The PDK used here is ASAP7 with modified .lib files: the timing, capacitance and power values were changed, while the .lef, .gds and wire RC files are unchanged. All results below are for the modified .lib, and differ from what the original PDK gives.

==> config.mk <==
export PLATFORM = asap7
export DESIGN_NAME = exam1_operand_recover_flat
export DESIGN_NICKNAME = d
export VERILOG_FILES = /design/src/rtl/exam1_operand_recover_if.sv /design/src/rtl/exam1_operand_recover.sv /design/src/flat_wrapper.sv
export SDC_FILE = /design/constraint.sdc
export NUM_CORES = 1
export LEC_CHECK = 0
export BUFFER_PORTS_ARGS = -buffer_cell BUFx2_ASAP7_75t_R
export CAP_MARGIN = 25
export CORE_ASPECT_RATIO = 1.75
export CORE_MARGIN = 1.5
export CORE_UTILIZATION = 55
export CORNER = TC
export DETAILED_ROUTE_END_ITERATION = 16
export PLACE_DENSITY = 0.74
export SLEW_MARGIN = 20
export SYNTH_ARGS = -nofsm -noshare
export SYNTH_HDL_FRONTEND = slang
export SYNTH_SLANG_ARGS = --single-unit
export TC_NLDM_LIB_FILES = /design/modified/asap7sc7p5t_AO_RVT_TT_nldm_211120.lib /design/modified/asap7sc7p5t_INVBUF_RVT_TT_nldm_220122.lib /design/modified/asap7sc7p5t_OA_RVT_TT_nldm_211120.lib /design/modified/asap7sc7p5t_SIMPLE_RVT_TT_nldm_211120.lib /design/modified/asap7sc7p5t_SEQ_RVT_TT_nldm_220123.lib
==> constraint.sdc <==
# times in ps, capacitances in fF
create_clock -name clk -period 817 [get_ports clk]
set_clock_uncertainty 20 [all_clocks]
set_input_delay 40.85 -clock clk [delete_from_list [all_inputs] [get_ports clk]]
set_output_delay 40.85 -clock clk [all_outputs]
set_load 1 [all_outputs]
==> src/rtl/exam1_operand_recover_if.sv <==
// Request/response bundle for the exam1 operand-recovery block.
// The master issues a request and consumes the recovered operand; the slave is the block itself.
interface exam1_operand_recover_if #(
    parameter int unsigned WIDTH = 8
);
    logic                 in_valid;
    logic                 in_ready;
    logic [1:0]           ctrl;
    logic [2*WIDTH-1:0]   result;
    logic [WIDTH-1:0]     b;
    logic                 out_valid;
    logic                 out_ready;
    logic [WIDTH-1:0]     a_rec;
    logic                 gt_flag;
    logic                 err;

    modport master (
        output in_valid, ctrl, result, b, out_ready,
        input  in_ready, out_valid, a_rec, gt_flag, err
    );

    modport slave (
        input  in_valid, ctrl, result, b, out_ready,
        output in_ready, out_valid, a_rec, gt_flag, err
    );
endinterface

==> src/rtl/exam1_operand_recover.sv <==
// Recovers operand A of the exam1 unit from its result, ctrl code and operand B.
// ctrl 00 runs a sign-magnitude restoring divider; all other codes resolve in one cycle.
module exam1_operand_recover #(
    parameter int unsigned WIDTH = 8
) (
    input logic                    clk,
    input logic                    rst,
    exam1_operand_recover_if.slave bus
);
    localparam int unsigned RW = 2 * WIDTH;
    localparam int unsigned PW = 2 * WIDTH + 1;
    localparam int unsigned CW = $clog2(PW);
    localparam logic [PW-1:0] QMaxPos = {{(PW - WIDTH + 1){1'b0}}, {(WIDTH - 1){1'b1}}};
    localparam logic [PW-1:0] QMaxNeg = {{(PW - WIDTH){1'b0}}, 1'b1, {(WIDTH - 1){1'b0}}};

    typedef enum logic [1:0] {StIdle, StDiv, StDone} state_e;

    state_e           state_q, state_d;
    logic [PW-1:0]    dvd_q, dvd_d, quo_q, quo_d;
    logic [WIDTH-1:0] dvs_q, dvs_d, rem_q, rem_d;
    logic [CW-1:0]    cnt_q, cnt_d;
    logic             qneg_q, qneg_d;
    logic [WIDTH-1:0] a_q, a_d;
    logic             gt_q, gt_d, err_q, err_d;

    // Single-cycle decode of ctrl 01/10/11 straight off the request
    logic [WIDTH-1:0]     hi, lo, x01;
    logic signed [RW-1:0] b_ext, s11, a11;
    logic                 a11_fits;

    assign hi       = bus.result[RW-1:WIDTH];
    assign lo       = bus.result[WIDTH-1:0];
    assign x01      = lo ^ bus.b;
    assign b_ext    = {{WIDTH{bus.b[WIDTH-1]}}, bus.b};
    assign s11      = $signed(bus.result) >>> 2;
    assign a11      = s11 - b_ext;
    assign a11_fits = (&a11[RW-1:WIDTH-1]) || !(|a11[RW-1:WIDTH-1]);

    logic [WIDTH-1:0] qa;
    logic             qgt, qerr;

    always_comb begin
        qa   = '0;
        qgt  = 1'b0;
        qerr = 1'b0;
        unique case (bus.ctrl)
            2'b00: qerr = 1'b1;  // only reaches here with b == 0
            2'b01: begin
                if (hi != (x01 & bus.b)) qerr = 1'b1;
                else qa = x01;
            end
            2'b10: begin
                if (bus.result == RW'(1)) qgt = 1'b1;
                else if (bus.result != '1) qerr = 1'b1;
            end
            2'b11: begin
                if ((bus.result[1:0] != 2'b00) || !a11_fits) qerr = 1'b1;
                else qa = a11[WIDTH-1:0];
            end
        endcase
    end

    // P = result - 3 carries one extra bit so the subtraction never overflows
    logic signed [PW-1:0] p_val;
    logic [PW-1:0]        p_mag;
    logic [WIDTH-1:0]     b_mag;

    assign p_val = {bus.result[RW-1], bus.result} - PW'(3);
    assign p_mag = p_val[PW-1] ? -p_val : p_val;
    assign b_mag = bus.b[WIDTH-1] ? -bus.b : bus.b;

    logic [WIDTH:0]   rem_sh;
    logic             it_ge;
    logic [WIDTH-1:0] it_rem;
    logic [PW-1:0]    it_quo;

    assign rem_sh = {rem_q, dvd_q[PW-1]};
    assign it_ge  = rem_sh >= {1'b0, dvs_q};
    assign it_rem = it_ge ? WIDTH'(rem_sh - {1'b0, dvs_q}) : rem_sh[WIDTH-1:0];
    assign it_quo = {quo_q[PW-2:0], it_ge};

    // Last iteration is resolved in the same cycle it is computed
    logic             fq_neg, f_err;
    logic [WIDTH-1:0] f_a;

    assign fq_neg = qneg_q && (it_quo != '0);
    assign f_err  = (it_rem != '0) || (fq_neg ? (it_quo > QMaxNeg) : (it_quo > QMaxPos));
    assign f_a    = f_err ? '0 : (fq_neg ? -it_quo[WIDTH-1:0] : it_quo[WIDTH-1:0]);

    always_comb begin
        state_d = state_q;
        dvd_d   = dvd_q;
        dvs_d   = dvs_q;
        rem_d   = rem_q;
        quo_d   = quo_q;
        cnt_d   = cnt_q;
        qneg_d  = qneg_q;
        a_d     = a_q;
        gt_d    = gt_q;
        err_d   = err_q;
        unique case (state_q)
            StIdle: begin
                if (bus.in_valid) begin
                    if ((bus.ctrl == 2'b00) && (bus.b != '0)) begin
                        dvd_d   = p_mag;
                        dvs_d   = b_mag;
                        rem_d   = '0;
                        quo_d   = '0;
                        cnt_d   = '0;
                        qneg_d  = p_val[PW-1] ^ bus.b[WIDTH-1];
                        state_d = StDiv;
                    end else begin
                        a_d     = qa;
                        gt_d    = qgt;
                        err_d   = qerr;
                        state_d = StDone;
                    end
                end
            end
            StDiv: begin
                dvd_d = dvd_q << 1;
                rem_d = it_rem;
                quo_d = it_quo;
                cnt_d = cnt_q + CW'(1);
                if (cnt_q == CW'(PW - 1)) begin
                    a_d     = f_a;
                    gt_d    = 1'b0;
                    err_d   = f_err;
                    state_d = StDone;
                end
            end
            StDone: begin
                if (bus.out_ready) state_d = StIdle;
            end
            default: state_d = StIdle;
        endcase
    end

    always_ff @(posedge clk) begin
        if (rst) begin
            state_q <= StIdle;
            dvd_q   <= '0;
            dvs_q   <= '0;
            rem_q   <= '0;
            quo_q   <= '0;
            cnt_q   <= '0;
            qneg_q  <= 1'b0;
            a_q     <= '0;
            gt_q    <= 1'b0;
            err_q   <= 1'b0;
        end else begin
            state_q <= state_d;
            dvd_q   <= dvd_d;
            dvs_q   <= dvs_d;
            rem_q   <= rem_d;
            quo_q   <= quo_d;
            cnt_q   <= cnt_d;
            qneg_q  <= qneg_d;
            a_q     <= a_d;
            gt_q    <= gt_d;
            err_q   <= err_d;
        end
    end

    assign bus.in_ready  = (state_q == StIdle);
    assign bus.out_valid = (state_q == StDone);
    assign bus.a_rec     = a_q;
    assign bus.gt_flag   = gt_q;
    assign bus.err       = err_q;
endmodule

==> src/flat_wrapper.sv <==
// flat-port wrapper written by rule: the top's interface ports become plain ports
module exam1_operand_recover_flat 
#(
    parameter int unsigned WIDTH = 8
)
  (clk, rst, bus_in_valid, bus_ctrl, bus_result, bus_b, bus_out_ready, bus_in_ready, bus_out_valid, bus_a_rec, bus_gt_flag, bus_err);
  exam1_operand_recover_if #(.WIDTH(WIDTH)) bus_i ();
  input logic clk;
  input logic rst;
  input wire logic [$bits(bus_i.in_valid)-1:0] bus_in_valid;
  input wire logic [$bits(bus_i.ctrl)-1:0] bus_ctrl;
  input wire logic [$bits(bus_i.result)-1:0] bus_result;
  input wire logic [$bits(bus_i.b)-1:0] bus_b;
  input wire logic [$bits(bus_i.out_ready)-1:0] bus_out_ready;
  output wire logic [$bits(bus_i.in_ready)-1:0] bus_in_ready;
  output wire logic [$bits(bus_i.out_valid)-1:0] bus_out_valid;
  output wire logic [$bits(bus_i.a_rec)-1:0] bus_a_rec;
  output wire logic [$bits(bus_i.gt_flag)-1:0] bus_gt_flag;
  output wire logic [$bits(bus_i.err)-1:0] bus_err;
  assign bus_i.in_valid = bus_in_valid;
  assign bus_i.ctrl = bus_ctrl;
  assign bus_i.result = bus_result;
  assign bus_i.b = bus_b;
  assign bus_i.out_ready = bus_out_ready;
  assign bus_in_ready = bus_i.in_ready;
  assign bus_out_valid = bus_i.out_valid;
  assign bus_a_rec = bus_i.a_rec;
  assign bus_gt_flag = bus_i.gt_flag;
  assign bus_err = bus_i.err;
  exam1_operand_recover #(.WIDTH(WIDTH)) u_core (.clk(clk), .rst(rst), .bus(bus_i));
endmodule
==> asap7_excerpts/config.mk <==
# From asap7/config.mk (excerpt)
# A value set with ?= is a default, which the design's own settings replace.
export DONT_USE_CELLS          = *x1p*_ASAP7* *xp*_ASAP7*
export DONT_USE_CELLS          += SDF* ICG*
export IO_PLACER_H             ?= M4
export IO_PLACER_V             ?= M5
export PLACE_DENSITY ?= 0.60
export MIN_ROUTING_LAYER       ?= M2
export MIN_CLK_ROUTING_LAYER   ?= M4
export MAX_ROUTING_LAYER       ?= M7
==> asap7_excerpts/tech.lef <==
# From asap7/lef/asap7_tech_1x_201209.lef (excerpt)
LAYER M1
  TYPE ROUTING ;
  DIRECTION VERTICAL ;
  PITCH 0.036 ;
  WIDTH 0.018 ;
END M1
LAYER M2
  TYPE ROUTING ;
  DIRECTION HORIZONTAL ;
  WIDTH 0.018 ;
  PITCH 0.045 0.036 ;
END M2
LAYER M3
  TYPE ROUTING ;
  DIRECTION VERTICAL ;
  PITCH 0.036 ;
  WIDTH 0.018 ;
END M3
LAYER M4
  TYPE ROUTING ;
  DIRECTION HORIZONTAL ;
  PITCH 0.048 ;
  WIDTH 0.024 ;
END M4
LAYER M5
  TYPE ROUTING ;
  DIRECTION VERTICAL ;
  PITCH 0.048 ;
  WIDTH 0.024 ;
END M5
LAYER M6
  TYPE ROUTING ;
  DIRECTION HORIZONTAL ;
  PITCH 0.064 ;
  WIDTH 0.032 ;
END M6
LAYER M7
  TYPE ROUTING ;
  DIRECTION VERTICAL ;
  PITCH 0.064 ;
  WIDTH 0.032 ;
  TYPE ROUTING ;
  DIRECTION VERTICAL ;
END M7
# From asap7/lef/asap7sc7p5t_28_R_1x_220121a.lef (excerpt)
SITE asap7sc7p5t
  CLASS CORE ;
  SIZE 0.054 BY 0.270 ;
END asap7sc7p5t
==> asap7_excerpts/setRC.tcl <==
# From asap7/setRC.tcl (excerpt)
# kohm/um and fF/um, for estimates until the routed wires are extracted.
set_layer_rc -layer M2 -resistance 4.62311E-02 -capacitance 1.84542E-01
set_layer_rc -layer M3 -resistance 3.63251E-02 -capacitance 1.53955E-01
set_layer_rc -layer M4 -resistance 2.03083E-02 -capacitance 1.89434E-01
set_layer_rc -layer M5 -resistance 1.93005E-02 -capacitance 1.71593E-01
set_layer_rc -layer M6 -resistance 1.18619E-02 -capacitance 1.76146E-01
set_layer_rc -layer M7 -resistance 1.25311E-02 -capacitance 1.47030E-01
set_wire_rc -signal -resistance 3.23151E-02 -capacitance 1.73323E-01
set_wire_rc -clock -resistance 5.13971E-02 -capacitance 1.44549E-01
==> asap7_excerpts/modified/cells.lib <==
/* modified .lib (not the original values) */
/* An excerpt, not the whole library; the values are the modified ones that the flow read. Cells:
   for some kinds of gate, the type with the most instances after synthesis (run 1). It also covers
   part of the worst setup path after synthesis (run 1). Delay tables are given for some arcs of
   that path, cut to the rows and columns near its slews and loads. Where several tables fit an
   arc's edges, the slowest sets its delay; tables that set no delay on this path are left out.
   Further tables are examples, with their first few index points only. All files have the units and
   conditions of the first. Other cells, attributes and tables are omitted. */
/* /design/modified/asap7sc7p5t_AO_RVT_TT_nldm_211120.lib (modified) */
library (asap7sc7p5t_AO_RVT_TT_nldm_211120) {
  delay_model : table_lookup;
  capacitive_load_unit (1,ff);
  leakage_power_unit : "1pW";
  time_unit : "1ps";
  voltage_unit : "1V";
  nom_voltage : 0.7;
  lu_table_template (delay_template_7x7_x1) {
    variable_1 : input_net_transition;
    variable_2 : total_output_net_capacitance;
  }
  power_lut_template (power_template_7x7_x1) {
    variable_1 : input_transition_time;
    variable_2 : total_output_net_capacitance;
  }
  cell (AO21x1_ASAP7_75t_R) {
    area : 0.08748;
    leakage_power () {
      value : 111.626;
    }
    pin (Y) {
      direction : output;
      function : "(A1 * A2) + (B)";
      max_capacitance : 46.08;
      internal_power () {
        related_pin : "B";
        when : "(!A1 * !A2)";
        rise_power (power_template_7x7_x1) {
          index_1 ("5, 10");
          index_2 ("0.72, 1.44");
          values ( \
            "0.141501, 0.147176", \
            "0.135677, 0.141032" \
          );
        }
      }
    }
    pin (A1) {
      direction : input;
      capacitance : 0.472621;
    }
    pin (A2) {
      direction : input;
      capacitance : 0.484517;
    }
    pin (B) {
      direction : input;
      capacitance : 0.485126;
    }
  }
  cell (AO21x2_ASAP7_75t_R) {
    area : 0.10206;
    pin (Y) {
      direction : output;
      function : "(A1 * A2) + (B)";
      max_capacitance : 92.16;
      timing () {
        related_pin : "A1";
        timing_sense : positive_unate;
        timing_type : combinational;
        cell_fall (delay_template_7x7_x1) {
          index_1 ("10, 20");
          index_2 ("1.44, 2.88, 5.76, 11.52");
          values ( \
            "18.2411, 20.7094, 24.7922, 31.9533", \
            "20.5776, 23.0431, 27.1286, 34.2946" \
          );
        }
      }
    }
    pin (A1) {
      direction : input;
      capacitance : 0.472888;
    }
    pin (A2) {
      direction : input;
      capacitance : 0.48603;
    }
    pin (B) {
      direction : input;
      capacitance : 0.486579;
    }
  }
}
/* /design/modified/asap7sc7p5t_INVBUF_RVT_TT_nldm_220122.lib (modified) */
library (asap7sc7p5t_INVBUF_RVT_TT_nldm_211120) {
  lu_table_template (delay_template_7x7_x1) {
    variable_1 : input_net_transition;
    variable_2 : total_output_net_capacitance;
  }
  cell (BUFx2_ASAP7_75t_R) {
    area : 0.0729;
    leakage_power () {
      value : 81.8556;
    }
    pin (Y) {
      direction : output;
      function : "A";
      max_capacitance : 92.16;
    }
    pin (A) {
      direction : input;
      capacitance : 0.443452;
    }
  }
  cell (BUFx6f_ASAP7_75t_R) {
    area : 0.1458;
    pin (Y) {
      direction : output;
      function : "A";
      max_capacitance : 184.32;
      timing () {
        related_pin : "A";
        timing_sense : positive_unate;
        timing_type : combinational;
        cell_fall (delay_template_7x7_x1) {
          index_1 ("10, 20");
          index_2 ("2.88, 5.76");
          values ( \
            "12.0263, 13.5566", \
            "14.4571, 15.9657" \
          );
        }
      }
    }
    pin (A) {
      direction : input;
      capacitance : 0.998382;
    }
  }
  cell (INVx1_ASAP7_75t_R) {
    area : 0.04374;
    leakage_power () {
      value : 24.5562;
    }
    pin (Y) {
      direction : output;
      function : "!A";
      max_capacitance : 46.08;
      timing () {
        related_pin : "A";
        timing_sense : negative_unate;
        timing_type : combinational;
        cell_rise (delay_template_7x7_x1) {
          index_1 ("10, 20");
          index_2 ("1.44, 2.88, 5.76");
          values ( \
            "11.3836, 16.9666, 28.1632", \
            "14.9632, 20.7413, 31.8084" \
          );
        }
      }
    }
    pin (A) {
      direction : input;
      capacitance : 0.588932;
    }
  }
}
/* /design/modified/asap7sc7p5t_OA_RVT_TT_nldm_211120.lib (modified) */
library (asap7sc7p5t_OA_RVT_TT_nldm_211120) {
  lu_table_template (delay_template_7x7_x1) {
    variable_1 : input_net_transition;
    variable_2 : total_output_net_capacitance;
  }
  cell (OA211x2_ASAP7_75t_R) {
    area : 0.11664;
    pin (Y) {
      direction : output;
      function : "(A1 * B * C) + (A2 * B * C)";
      max_capacitance : 92.16;
      timing () {
        related_pin : "A2";
        timing_sense : positive_unate;
        timing_type : combinational;
        cell_fall (delay_template_7x7_x1) {
          index_1 ("10, 20, 40, 80");
          index_2 ("1.44, 2.88, 5.76");
          values ( \
            "24.6653, 27.6342, 32.393", \
            "26.8451, 29.8108, 34.5757", \
            "31.8405, 34.7694, 39.5363", \
            "39.9706, 43.0495, 47.9495" \
          );
        }
      }
    }
    pin (A1) {
      direction : input;
      capacitance : 0.385593;
    }
    pin (A2) {
      direction : input;
      capacitance : 0.408357;
    }
    pin (B) {
      direction : input;
      capacitance : 0.311111;
    }
    pin (C) {
      direction : input;
      capacitance : 0.319519;
    }
  }
  cell (OA21x2_ASAP7_75t_R) {
    area : 0.10206;
    leakage_power () {
      value : 160.04;
    }
    pin (Y) {
      direction : output;
      function : "(A1 * B) + (A2 * B)";
      max_capacitance : 92.16;
    }
    pin (A1) {
      direction : input;
      capacitance : 0.4382;
    }
    pin (A2) {
      direction : input;
      capacitance : 0.462064;
    }
    pin (B) {
      direction : input;
      capacitance : 0.452397;
    }
  }
}
/* /design/modified/asap7sc7p5t_SIMPLE_RVT_TT_nldm_211120.lib (modified) */
library (asap7sc7p5t_SIMPLE_RVT_TT_nldm_211120) {
  lu_table_template (delay_template_7x7_x1) {
    variable_1 : input_net_transition;
    variable_2 : total_output_net_capacitance;
  }
  power_lut_template (power_template_7x7_x1) {
    variable_1 : input_transition_time;
    variable_2 : total_output_net_capacitance;
  }
  cell (AND2x2_ASAP7_75t_R) {
    area : 0.08748;
    leakage_power () {
      value : 140.799;
    }
    pin (Y) {
      direction : output;
      function : "(A * B)";
      max_capacitance : 92.16;
      timing () {
        related_pin : "A";
        timing_sense : positive_unate;
        timing_type : combinational;
        cell_rise (delay_template_7x7_x1) {
          index_1 ("5, 10, 20");
          index_2 ("1.44, 2.88");
          values ( \
            "11.773, 13.9439", \
            "12.5068, 14.6712", \
            "13.9055, 16.0661" \
          );
        }
      }
    }
    pin (A) {
      direction : input;
      capacitance : 0.357661;
    }
    pin (B) {
      direction : input;
      capacitance : 0.389478;
    }
  }
  cell (FAx1_ASAP7_75t_R) {
    area : 0.20412;
    pin (CON) {
      direction : output;
      function : "(!A * !B) + (!A * !CI) + (!B * !CI)";
      max_capacitance : 46.08;
      timing () {
        related_pin : "CI";
        timing_sense : negative_unate;
        timing_type : combinational;
        when : "(!A * B)";
        cell_rise (delay_template_7x7_x1) {
          index_1 ("10, 20");
          index_2 ("1.44, 2.88, 5.76");
          values ( \
            "22.2547, 32.085, 51.7236", \
            "24.9252, 34.742, 54.346" \
          );
        }
      }
    }
    pin (SN) {
      direction : output;
      function : "(A * B * !CI) + (A * !B * CI) + (!A * B * CI) + (!A * !B * !CI)";
      max_capacitance : 46.08;
    }
    pin (A) {
      direction : input;
      capacitance : 1.42503;
    }
    pin (B) {
      direction : input;
      capacitance : 1.55743;
    }
    pin (CI) {
      direction : input;
      capacitance : 1.16568;
    }
  }
  cell (MAJx2_ASAP7_75t_R) {
    area : 0.13122;
    leakage_power () {
      value : 178.943;
    }
    pin (Y) {
      direction : output;
      function : "(A * B) + (A * C) + (B * C)";
      max_capacitance : 92.16;
    }
    pin (A) {
      direction : input;
      capacitance : 0.466142;
    }
    pin (B) {
      direction : input;
      capacitance : 0.879614;
    }
    pin (C) {
      direction : input;
      capacitance : 0.748028;
    }
  }
  cell (NAND2x1_ASAP7_75t_R) {
    area : 0.08748;
    leakage_power () {
      value : 52.9166;
    }
    pin (Y) {
      direction : output;
      function : "(!A) + (!B)";
      max_capacitance : 46.08;
      timing () {
        related_pin : "B";
        timing_sense : negative_unate;
        timing_type : combinational;
        cell_fall (delay_template_7x7_x1) {
          index_1 ("20, 40, 80");
          index_2 ("0.72, 1.44");
          values ( \
            "10.318, 13.2399", \
            "13.0327, 17.0682", \
            "16.1409, 21.6018" \
          );
        }
      }
    }
    pin (A) {
      direction : input;
      capacitance : 0.940674;
    }
    pin (B) {
      direction : input;
      capacitance : 0.940814;
    }
  }
  cell (NOR2x1_ASAP7_75t_R) {
    area : 0.08748;
    leakage_power () {
      value : 48.4171;
    }
    pin (Y) {
      direction : output;
      function : "(!A * !B)";
      max_capacitance : 46.08;
    }
    pin (A) {
      direction : input;
      capacitance : 1.07146;
    }
    pin (B) {
      direction : input;
      capacitance : 1.08838;
    }
  }
  cell (NOR2x2_ASAP7_75t_R) {
    area : 0.1458;
    pin (Y) {
      direction : output;
      function : "(!A * !B)";
      max_capacitance : 92.16;
      timing () {
        related_pin : "A";
        timing_sense : negative_unate;
        timing_type : combinational;
        cell_rise (delay_template_7x7_x1) {
          index_1 ("5, 10, 20");
          index_2 ("1.44, 2.88");
          values ( \
            "9.61322, 12.5616", \
            "11.1505, 14.118", \
            "13.5755, 16.89" \
          );
        }
      }
    }
    pin (A) {
      direction : input;
      capacitance : 2.06595;
    }
    pin (B) {
      direction : input;
      capacitance : 2.19439;
    }
  }
  cell (OR3x1_ASAP7_75t_R) {
    area : 0.08748;
    leakage_power () {
      value : 75.0777;
    }
    pin (Y) {
      direction : output;
      function : "(A) + (B) + (C)";
      max_capacitance : 46.08;
      timing () {
        related_pin : "A";
        timing_sense : positive_unate;
        timing_type : combinational;
        cell_rise (delay_template_7x7_x1) {
          index_1 ("5, 10, 20");
          index_2 ("0.72, 1.44");
          values ( \
            "7.45063, 9.1644", \
            "8.38902, 10.0995", \
            "9.99902, 11.7137" \
          );
        }
      }
    }
    pin (A) {
      direction : input;
      capacitance : 0.644745;
    }
    pin (B) {
      direction : input;
      capacitance : 0.602838;
    }
    pin (C) {
      direction : input;
      capacitance : 0.603149;
    }
  }
  cell (XNOR2x2_ASAP7_75t_R) {
    area : 0.16038;
    leakage_power () {
      value : 106.442;
    }
    pin (Y) {
      direction : output;
      function : "(A * B) + (!A * !B)";
      max_capacitance : 92.16;
      timing () {
        related_pin : "A";
        timing_sense : positive_unate;
        timing_type : combinational;
        when : "B";
        cell_rise (delay_template_7x7_x1) {
          index_1 ("5, 10");
          index_2 ("1.44, 2.88, 5.76");
          values ( \
            "18.3222, 21.4143, 26.7245", \
            "19.2882, 22.3799, 27.6912" \
          );
        }
      }
      internal_power () {
        related_pin : "B";
        when : "!A";
        rise_power (power_template_7x7_x1) {
          index_1 ("5, 10, 20");
          index_2 ("1.44, 2.88");
          values ( \
            "0.381959, 0.388073", \
            "0.378871, 0.384731", \
            "0.374324, 0.380184" \
          );
        }
      }
    }
    pin (A) {
      direction : input;
      capacitance : 0.739218;
    }
    pin (B) {
      direction : input;
      capacitance : 0.714664;
    }
  }
}
/* /design/modified/asap7sc7p5t_SEQ_RVT_TT_nldm_220123.lib (modified) */
library (asap7sc7p5t_SEQ_RVT_TT_nldm_220123) {
  lu_table_template (delay_template_7x7) {
    variable_1 : input_net_transition;
    variable_2 : total_output_net_capacitance;
  }
  power_lut_template (passive_power_template_7x1) {
    variable_1 : input_transition_time;
  }
  cell (DFFHQNx1_ASAP7_75t_R) {
    area : 0.2916;
    leakage_power () {
      value : 211.358;
    }
    pin (QN) {
      direction : output;
      function : "IQN";
      max_capacitance : 46.08;
      timing () {
        related_pin : "CLK";
        timing_sense : non_unate;
        timing_type : rising_edge;
        cell_rise (delay_template_7x7) {
          index_1 ("5, 10, 20");
          index_2 ("0.72, 1.44, 2.88");
          values ( \
            "40.3216, 44.5123, 51.3376", \
            "41.8057, 46.0011, 52.8279", \
            "44.6079, 48.8045, 55.6305" \
          );
        }
      }
    }
    pin (CLK) {
      direction : input;
      capacitance : 0.403526;
      internal_power () {
        when : "(!D * !QN)";
        fall_power (passive_power_template_7x1) {
          index_1 ("5, 10");
          values ( \
            "0.728773, 0.724414" \
          );
        }
      }
    }
    pin (D) {
      direction : input;
      capacitance : 0.474999;
    }
    ff (IQN,IQNN) {
      clocked_on : "CLK";
      next_state : "!D";
    }
  }
}
# results with the modified .lib
Use of the excerpt's cells after synthesis (run 1)
cells by type
  cell type                      count  area (µm²)
  DFFHQNx1                       67     19.537
  INVx1                          62     2.712
  XNOR2x2                        55     8.821
  AO21x1                         54     4.724
  BUFx2                          54     3.937
  AND2x2                         52     4.549
  NOR2x1                         38     3.324
  OA21x2                         32     3.266
  NAND2x1                        29     2.537
  OR3x1                          21     1.837
  OA211x2                        17     1.983
  MAJx2                          10     1.312
  FAx1                           3      0.612
  BUFx6f                         3      0.437
  AO21x2                         2      0.204
  NOR2x2                         1      0.146
  types not in the excerpt (26)  205    25.588
  total                          705    85.526

Cell delays on the worst setup path before layout (run 1)
Ideal clock, no wire load.

launch
  path type = input-to-reg
  arrival at the input port = 40.8 ps

arc by arc
  cell type  arc      edges       input transition (ps)  fanout  load (fF)  arc delay (ps)
  BUFx3      A->Y     fall->fall  0.0                    10      6.30       14.7
  INVx1      A->Y     fall->rise  12.7                   4       2.36       16.0
  NAND2x1    B->Y     rise->fall  23.2                   1       1.17       12.7
  FAx1       CI->CON  fall->rise  14.6                   3       2.04       27.6
  INVx1      A->Y     rise->fall  47.4                   1       0.75       13.9
  MAJx2      C->Y     fall->fall  15.4                   2       1.19       25.5
  MAJx2      C->Y     fall->fall  9.8                    3       1.74       25.3
  AO21x2     A1->Y    fall->fall  11.4                   3       3.21       21.5
  NOR2x2     A->Y     fall->rise  12.2                   2       1.75       12.3
  NOR3x1     B->Y     rise->fall  14.5                   2       1.78       17.7
  OA211x2    A2->Y    fall->fall  23.1                   1       0.38       25.4
  AO32x1     B1->Y    fall->fall  9.0                    2       1.39       23.1
  BUFx6f     A->Y     fall->fall  11.6                   10      3.84       12.9
  AO32x1     A3->Y    fall->fall  6.2                    1       0.72       21.4
  OA221x2    A2->Y    fall->fall  8.5                    1       0.46       26.0
  OA21x2     A2->Y    fall->fall  7.8                    1       0.47       16.6

at the end point
  arrival time = 353.5 ps
  data required time = 792.7 ps
  path slack = 439.2 ps

# results with the modified .lib
==> results of run 1 <==
[power by group through the flow]
stage                     sequential [W]  combinational (W)  clock [W]
after floorplan                 0.000138           0.000102          0
after global placement          0.000140           0.000109          0
after detailed placement        0.000140           0.000110          0
after CTS                       0.000136           0.000110  0.0000693
after global routing            0.000136           0.000114  0.0000726
final                           0.000136           0.000110  0.0000688
[final timing paths]
path | from | end | slack [ps] | cells past startpoint
hold / removal | bus_out_ready | u_core.state_q[1] | 3 | 4
setup reg to reg | u_core.dvs_q[0] | u_core.bus.a_rec[4] | 448 | 14
hold reg to reg | u_core.dvd_q[15] | u_core.dvd_q[16] | 29 | 2
setup / recovery | bus_result[6] | u_core.bus.a_rec[2] | 447 | 17
[layer usage]
| metal | track usage (%) | vias to the layer above | routed length (um) |
|---|---|---|---|
| M5 | 2.52 | 0 | 59 |
| M1 | - | 2416 | - |
| M3 | 21.8 | 344 | 1060 |
| M2 | 16.9 | 3442 | 570 |
| M4 | 1.94 | 51 | 119 |
| M7 | 0 | - | 0 |
| M6 | 0 | 0 | 0 |
[cells in the final DEF (no fill, tap or decap), drive strengths merged]
cell type,netlist,routed
AND2,52,52
AND3,25,25
AND4,18,18
AND5,2,2
AO21,56,56
AO22,7,7
AO221,6,6
AO31,1,1
AO32,14,14
AOI21,6,6
AOI211,1,1
AOI22,1,1
BUF,67,54
DFFHQN,67,67
FA,3,3
INV,66,72
MAJ,10,10
NAND2,29,29
NOR2,39,39
NOR3,4,4
OA21,32,32
OA211,17,17
OA22,4,4
OA221,2,2
OA222,11,11
OAI21,9,9
OAI22,27,27
OR2,11,11
OR3,22,22
OR4,11,11
OR5,7,7
XNOR2,63,63
XOR2,15,15
[flip-flops by register name, summed over array words and instances (netlist names)]
signal,count
u_core.qneg_q,1
u_core.rem_q,8
u_core.quo_q,16
u_core.cnt_q,5
u_core.dvs_q,8
u_core.state_q,2
u_core.bus.err,1
u_core.dvd_q,17
u_core.bus.a_rec,8
u_core.bus.gt_flag,1
[final cells by class]
| type | instances | area share, % |
|---|---|---|
| multi-input combinational | 505 | 65.2 |
| inverter | 66 | 3.38 |
| tap | 120 | 3.96 |
| sequential | 67 | 22.1 |
| clock inverter | 6 | 0.610 |
| timing repair buffer | 44 | 3.66 |
| clock buffer | 10 | 1.12 |
[tightest hold or removal path, delay by kind of cell]
kind / cells / cell delay [ps]
buf+inv: 2 / 20
compound gates: 1 / 6
simple gates: 1 / 8
[kinds of logic (layout without fill, tap and decap cells)]
kind of cell / Yosys count / after routing
compound gates: 194 / 194
xor+xnor: 78 / 78
fa+ha+maj: 13 / 13
buf+inv: 133 / 126
flops: 67 / 67
simple gates: 220 / 220
[what timing repair did]
| item | CTS | global route |
|---|---|---|
| endpoints found under the hold margin | 1 | 0 |
| setup endpoints to repair | 0 | 0 |
| hold buffers | 1 | 0 |
[metrics by stage]
step	total power [W]	utilization (%)	hold WS, ps	area, um^2	instances
floorplan	0.000240	-	24.8	85.5	705
global placement	0.000248	57.1	29.9	86.9	801
detailed placement	0.000249	57.1	30.3	86.9	801
CTS	0.000315	58.1	2.93	88.5	818
global route	0.000323	58.1	1.86	88.5	818
finish	0.000315	58.1	3.36	88.5	818
==> reports/results.ini, run 1 <==
[outcome]
outcome=complete, no violations

[critical_path]
crit_required_ps=834
end_kind=flip-flop
crit_type=in2reg
cp_cell_sequence=BUFx2 -> INVx1 -> NAND2x1 -> AO32x1 -> AO21x2 -> AND4x1 -> OA21x2 -> AO21x1 -> FAx1 -> INVx1 -> OR2x2 -> NOR3x1 -> AND4x1 -> AO32x1 -> AO32x1 -> OA221x2 -> OA21x2
critPathSlowestCell=FAx1
crit_fanout=12
critPathArrivalTime_ps=387
cp_slowest_stage_delay_ps=35
startpoint_type=input pin
path_common_cell=AO32x1
critPathTopFamily=compound AO/OA/AOI/OAI gates
cp.buffers_inverters=3

[place]
place_ws_ps=411
gp_congestion=0.548
hpwlAfterDp_um=1420
port_buffers=41

[synth]
yosysMostFrequentCell=DFFHQNx1
yosysTopAreaCell=DFFHQNx1
synth_comb_area_leader=compound AO/OA/AOI/OAI gates
synth_commonest_cells=DFFHQNx1 (67), INVx1 (62), XNOR2x2 (55), AO21x1 (54), BUFx2 (54)
synth_nets=738
synth_top_area_share_pct=22.8
ys_ff_latch=67
synth_adder_area_share_pct=2.25
synth_cell_types=42
yosys-top-cells-area=DFFHQNx1 (23%), XNOR2x2 (10%), AO21x1 (5.5%)
synth-async-reset-ratio_pct=0
synth.avg_cell_area_um2=0.121
yosys_warnings=1
synthCells=705
synth_compound_area_share_pct=26.7
synth_area_um2=85.5
ys_dominant_reg_cell=DFFHQNx1
synth-simple-area-share_pct=23.7
ys_seq_area_share_pct=22.8
synth_xor_area_share_pct=14.8

[cells_and_area]
nFillCells=846
ff_latch_area_um2=19.5
diodes=0
final_nets=726
syn2layout_area_growth_pct=3.43
drive_above_1_share_pct=39.8
multi_input_area_um2=57.7

[clock_tree]
cts_resized=0
clkSinkCount=67
cts_tree=done
clock_path_buffers=2
clock_latency_ps=41
postCtsSetupBuffers=0
path_clk_slew_ps=14
htree_levels=3
cts-root-buf=BUFx4
cts_buffers=9

[detailed_routing]
drcViolationCount=0
wire_per_inst_um=2.21
num_vias=6253
drtIter0Drc=218
via_per_inst=7.64
drt-total-wl_um=1810
drt_first_pass_iters=4
antenna_left=0

[global_routing]
overflow=0
grtUsageTotal_pct=9.05
grt_pass1_vias=5862
grt_pass1_wl_um=2870
grt_max_degree=48

[pwr]
ir_drop_v=0.00125
p_clk_share_pct=21.8
seqPwrFrac_pct=43.1
p_per_area_nw_per_um2=3560
power.leakage_nw=58.9
p_int_w=0.000226
power.share.combinational_pct=35.1
p_sw_share_pct=28.1
p_switching_w=0.0000885

[timing]
min_period_ps=370
worst_pin_slew_ps=234
slew_violations=0
hold_viol=0
fmax_mhz=2700
tns_ps=0
setup_viol=0
relSlewSlack_pct=26.9
period_share_pct=45.3
rsz0062_at_grt=false
setup_slack_ps=447

[die]
design.core.area_um2=152
start_util_pct=56.2
fp-row-count=60
die_x_um=12.4
pin_count=42
dieArea_um2=242
die_y_um=19.5

[run]
drv_cap=0

[hold_path]
hp-class=in2reg

No activity file was read; power rests on OpenSTA's default activity.
==> inputs of run 2 (changes only) <==
Settings changed: PLACE_DENSITY 0.74 to 0.77.
Clock period 817 ps to 312 ps, I/O delays scaled along.
# results with the modified .lib
==> reports/results.ini, run 2 (synthesis gave the netlist of run 1 again) <==
[global_routing]
grt_pass1_wl_um=3160
grtUsageTotal_pct=10.0
grt_max_degree=48
overflow=0
grt_pass1_vias=6522

[run]
drv_cap=0

[detailed_routing]
drt-total-wl_um=1990
m4_length_um=132
drcViolationCount=0
antenna_left=0
num_vias=6827
top_layer=M5
drt_first_pass_iters=4
drtIter0Drc=83
wl_m2_um=588
wl_m3_um=1190
via_per_inst=7.31
wire_per_inst_um=2.13

[place]
port_buffers=41
dp_cells=896
place_area_um2=95.6
place_ws_ps=-47.2
gp_congestion=0.557
hpwlAfterDp_um=1600

[cells_and_area]
syn2layout_area_growth_pct=16.4
diodes=0
final_nets=842
fin_cells=934
final_area_um2=99.6
largest_reg_flops=17
top_register=u_core.dvd_q
drive_above_1_share_pct=49.1
mostFrequentLayoutCell=BUFx3
nFillCells=841
top_regs=u_core.dvd_q x17, u_core.quo_q x16
final_cell_mix=BUFx3 (100), DFFHQNx1 (67), INVx1 (57), BUFx2 (57), XNOR2x2 (55)

[timing]
hold_viol=0
setup_slack_ps=-31.6
relSlewSlack_pct=52.8
slew_violations=0
min_period_ps=344
rsz0062_at_grt=true
worst_pin_slew_ps=151
fmax_mhz=2910
setup_viol=10
tns_ps=-243
whs_ps=2.32
period_share_pct=110

[clock_tree]
clkSinkCount=67
cts_tree=done
htree_levels=3
clock_latency_ps=41
path_clk_slew_ps=9
cts_buffers=9
clock_path_buffers=2
cts-root-buf=BUFx4

[die]
pin_count=42
dieArea_um2=242
start_util_pct=56.2
fp-row-count=60
die_y_um=19.5
design.core.area_um2=152
die_x_um=12.4

[hold_path]
hp-class=in2reg
min_path_cells=5

[pwr]
power.leakage_nw=68.7
ir_drop_v=0.00822
p_per_area_nw_per_um2=9900

[critical_path]
path_common_cell=MAJx2
r2r_cells=14
critPathSlowestCell=DFFHQNx1
crit_required_ps=322
crit_fanout=7
startpoint_type=flip-flop
end_kind=flip-flop
cp_slowest_stage_delay_ps=47
critPathArrivalTime_ps=354
cp.buffers_inverters=2
cp.depth=14
critPathTopFamily=adder cells
crit_type=reg2reg
cp_cell_sequence=INVx2 -> AND2x2 -> FAx1 -> INVx1 -> MAJx2 -> MAJx2 -> MAJx2 -> MAJx2 -> XNOR2x2 -> AND3x1 -> AO21x1 -> AND3x4 -> AO221x1 -> AO21x1

[outcome]
violations=setup timing
outcome=finished, violations left

[run 2: cell count changes in the layout (fill, tap and decap cells not counted)]
cell,previous run,this run
INVx5,3,1
BUFx3,2,100
AND3x4,0,1
BUFx2,43,57
INVx4,3,4
INVx2,3,7
BUFx10,0,8
BUFx4,9,1
INVx6,0,1
INVx1,62,57
INVx3,1,3
BUFx6f,0,3
AND3x1,25,24
[run 2: path summary, 6_finish.rpt]
check                   startpoint             endpoint  slack [ps]
setup / recovery   u_core.dvs_q[0]  u_core.bus.a_rec[4]         -32
hold / removal            bus_b[4]  u_core.bus.a_rec[4]           2
setup reg to reg   u_core.dvs_q[0]  u_core.bus.a_rec[4]         -32
hold reg to reg   u_core.dvd_q[15]     u_core.dvd_q[16]          30
[run 2: report_power, final]
part           switching, W  leakage, nW  internal, W
Sequential       0.00000779         13.6     0.000350
Clock             0.0000989         1.86     0.000169
Combinational      0.000143         53.3     0.000218
[run 2: stage by stage]
stage                     utilization, %  total power (W)
final                               65.4         0.000986
after floorplan                        -         0.000631
after global routing                65.4          0.00101
after global placement              62.8         0.000710
after CTS                           65.2         0.000984
after detailed placement            62.8         0.000715
[run 2: area by class of cell]
type                       instances  area [um^2]  share of cell area (%)
sequential                        67         19.5                    19.6
tap                              120         3.50                    3.51
clock buffer                       9         1.74                    1.74
timing repair buffer             160         13.3                    13.4
clock inverter                     7        0.583                   0.586
inverter                          66         3.11                    3.12
multi-input combinational        505         57.8                    58.0
[run 2: layer usage]
| layer | vias to the layer above | global-route usage, % |
|---|---|---|
| M1 | 2652 | - |
| M2 | 3747 | 17.9 |
| M3 | 374 | 24.7 |
| M4 | 54 | 1.64 |
| M5 | 0 | 3.34 |
| M6 | 0 | 0 |
| M7 | - | 0 |
[run 2: what timing repair did]
| item | 4_1_cts | 5_1_grt |
|---|---|---|
| pin swaps | 6 | 2 |
| hold endpoints to repair | 14 | 0 |
| hold buffers | 16 | 0 |
| setup buffers | 3 | 3 |
| resized for setup | 0 | 0 |
| endpoints found under the setup margin | 10 | 10 |
[run 2: tightest hold or removal path: cells and delay by family]
kind                   cells  cell delay, ps
buffers and inverters      3              38
AO/OA/AOI/OAI              1              12
AND/OR/NAND/NOR            1               8
==> inputs of run 3 (changes only) <==
Settings changed: ABC_AREA from default to 1, CELL_PAD_IN_SITES_DETAIL_PLACEMENT from default to 0, CELL_PAD_IN_SITES_GLOBAL_PLACEMENT from default to 1, CORE_UTILIZATION 55 to 44, PLACE_DENSITY 0.77 to 0.79.
# results with the modified .lib
==> reports/results.ini, run 3 <==
[global_routing]
grt_max_degree=30
overflow=0
grt_pass1_vias=6908
grt_pass1_wl_um=3470
grtUsageTotal_pct=8.66

[detailed_routing]
num_vias=7377
drtIter0Drc=100
drcViolationCount=0
drt_first_pass_iters=3
wire_per_inst_um=2.07
via_per_inst=6.79
drt-total-wl_um=2250
antenna_left=0

[clock_tree]
htree_levels=3
clock_latency_ps=41
cts_buffers=9
clock_path_buffers=2
cts_tree=done
path_clk_slew_ps=15
postCtsSetupBuffers=0
cts_resized=0
clkSinkCount=67
cts-root-buf=BUFx4

[timing]
min_period_ps=286
whs_ps=2.10
slew_violations=0
period_share_pct=91.8
relSlewSlack_pct=77.8
fmax_mhz=3490
rsz0062_at_grt=false
hold_viol=0
tns_ps=0
setup_viol=0
worst_pin_slew_ps=71.1

[critical_path]
cp_slowest_stage_delay_ps=55
critPathSlowestCell=DFFHQNx1
r2r-end=u_core.bus.a_rec[2]
rrSetupSlack_ps=26
crit_required_ps=323
end_kind=flip-flop
crit_fanout=7
path_common_cell=OAI21x1
r2r_cells=14
cp_cell_sequence=XNOR2x1 -> INVx1 -> OAI21x1 -> AOI21x1 -> OAI21x1 -> BUFx3 -> OR2x2 -> AND2x2 -> AND3x1 -> AND2x2 -> AND3x2 -> AND2x4 -> OAI21x1 -> AOI21x1
rr_startpoint=u_core.dvs_q[2]
crit_type=reg2reg
critPathArrivalTime_ps=297
startpoint_type=flip-flop

[place]
hpwlAfterDp_um=1880
port_buffers=41
gp_congestion=0.554

[synth]
synthCells=862
yosys_warnings=1
synth_commonest_cells=INVx1 (117), AND2x2 (96), DFFHQNx1 (67), OAI21x1 (64), AOI21x1 (62)
yosysTopAreaCell=DFFHQNx1
ys_ff_latch=67
ys_dominant_reg_cell=DFFHQNx1
yosysMostFrequentCell=INVx1
synth-async-reset-ratio_pct=0
synth_nets=895
yosys-top-cells-area=DFFHQNx1 (20%), AND2x2 (8.8%), OAI21x1 (7.8%)
synth_area_um2=95.6
synth_top_area_share_pct=20.4
synth.avg_cell_area_um2=0.111
synth_cell_types=41
ys_seq_area_share_pct=20.4

[pwr]
power.leakage_nw=74.3
p_per_area_nw_per_um2=9570
ir_drop_v=0.00658
post-layout-total-power_w=0.00102

[hold_path]
hp-class=in2reg
min_from=rst
min_to=u_core.bus.a_rec[6]
min_path_cells=5

[die]
design.core.area_um2=213
die_y_um=22.5
start_util_pct=44.8
pin_count=42
dieArea_um2=318
die_x_um=14.1
fp-row-count=71

[cells_and_area]
diodes=0
top_register=u_core.dvd_q
mostFrequentLayoutCell=INVx1
syn2layout_area_growth_pct=11.3
final_nets=972
final_cell_mix=INVx1 (117), AND2x2 (96), DFFHQNx1 (67), OAI21x1 (64), BUFx2 (64)
largest_reg_flops=17
drive_above_1_share_pct=36.1
top_regs=u_core.dvd_q x17, u_core.quo_q x16

[outcome]
outcome=complete, no violations

[run]
drv_cap=0

-- run 3: layout make-up --
class	count	area (um^2)
well taps	142	4.14
inverters	131	6.01
multi-input cells	614	65.5
flip-flops and latches	67	19.5
clock inverters	5	0.379
repair buffers	116	9.33
clock buffers	11	1.47
fillers	1214	107
-- run 3: worst max-delay path, delay by kind of cell (launching register included) --
| family | cells | cell delay (ps) |
|---|---|---|
| AND/OR/NAND/NOR | 6 | 84 |
| flip-flops | 1 | 55 |
| AO/OA/AOI/OAI | 5 | 54 |
| buffers and inverters | 2 | 32 |
| XOR/XNOR | 1 | 28 |
-- run 3: power breakdown --
part | switching (W) | internal (W) | total (W)
logic | 0.000207 | 0.000230 | 0.000437
registers | 0.00000895 | 0.000354 | 0.000363
clock network | 0.0000876 | 0.000131 | 0.000219
total | 0.000304 | 0.000715 | 0.00102
-- run 3: cell families (layout without fill, tap and decap cells) --
group | count (synthesis) | in the layout | share of synthesized area, %
fa+ha+maj | 4 | 4 | 0.778
buf+inv | 181 | 263 | 11.0
xor+xnor | 54 | 54 | 9.40
compound gates | 264 | 264 | 30.6
simple gates | 292 | 292 | 27.8
flops | 67 | 67 | 20.4
-- run 3: stage by stage --
step	util (%)	instances	instance area (um^2)	setup slack, ps
6_report	49.9	1086	106	25.7
5_1_grt	49.9	1086	106	16.3
4_1_cts	49.9	1086	106	26.8
3_5_place_dp	48.2	1047	103	1.46
3_3_place_gp	48.2	1047	103	9.44
2_1_floorplan	-	862	95.6	22.2
-- run 3: how the worst max path moves through the flow --
stage,to,startpoint,cells past startpoint,slack [ps]
after floorplan,u_core.bus.err,bus_b[4],17,22
after global placement,u_core.bus.err,bus_result[7],17,9
after detailed placement,u_core.bus.err,bus_result[7],17,1
after CTS,u_core.bus.a_rec[2],u_core.dvs_q[2],14,27
after global routing,u_core.bus.err,u_core.rem_q[2],14,16
final,u_core.bus.a_rec[2],u_core.dvs_q[2],14,26
-- run 3: per-layer routing --
metal / global-route usage, % / wire, um
M2: 15.3 / 706
M3: 21.8 / 1360
M4: 1.07 / 100
M5: 2.73 / 79
M6: 0 / 0
M7: 0 / 0
-- run 3: what timing repair did --
action,4_1_cts,5_1_grt
hold endpoints to repair,22,0
setup endpoints to repair,0,0
hold buffers,23,0
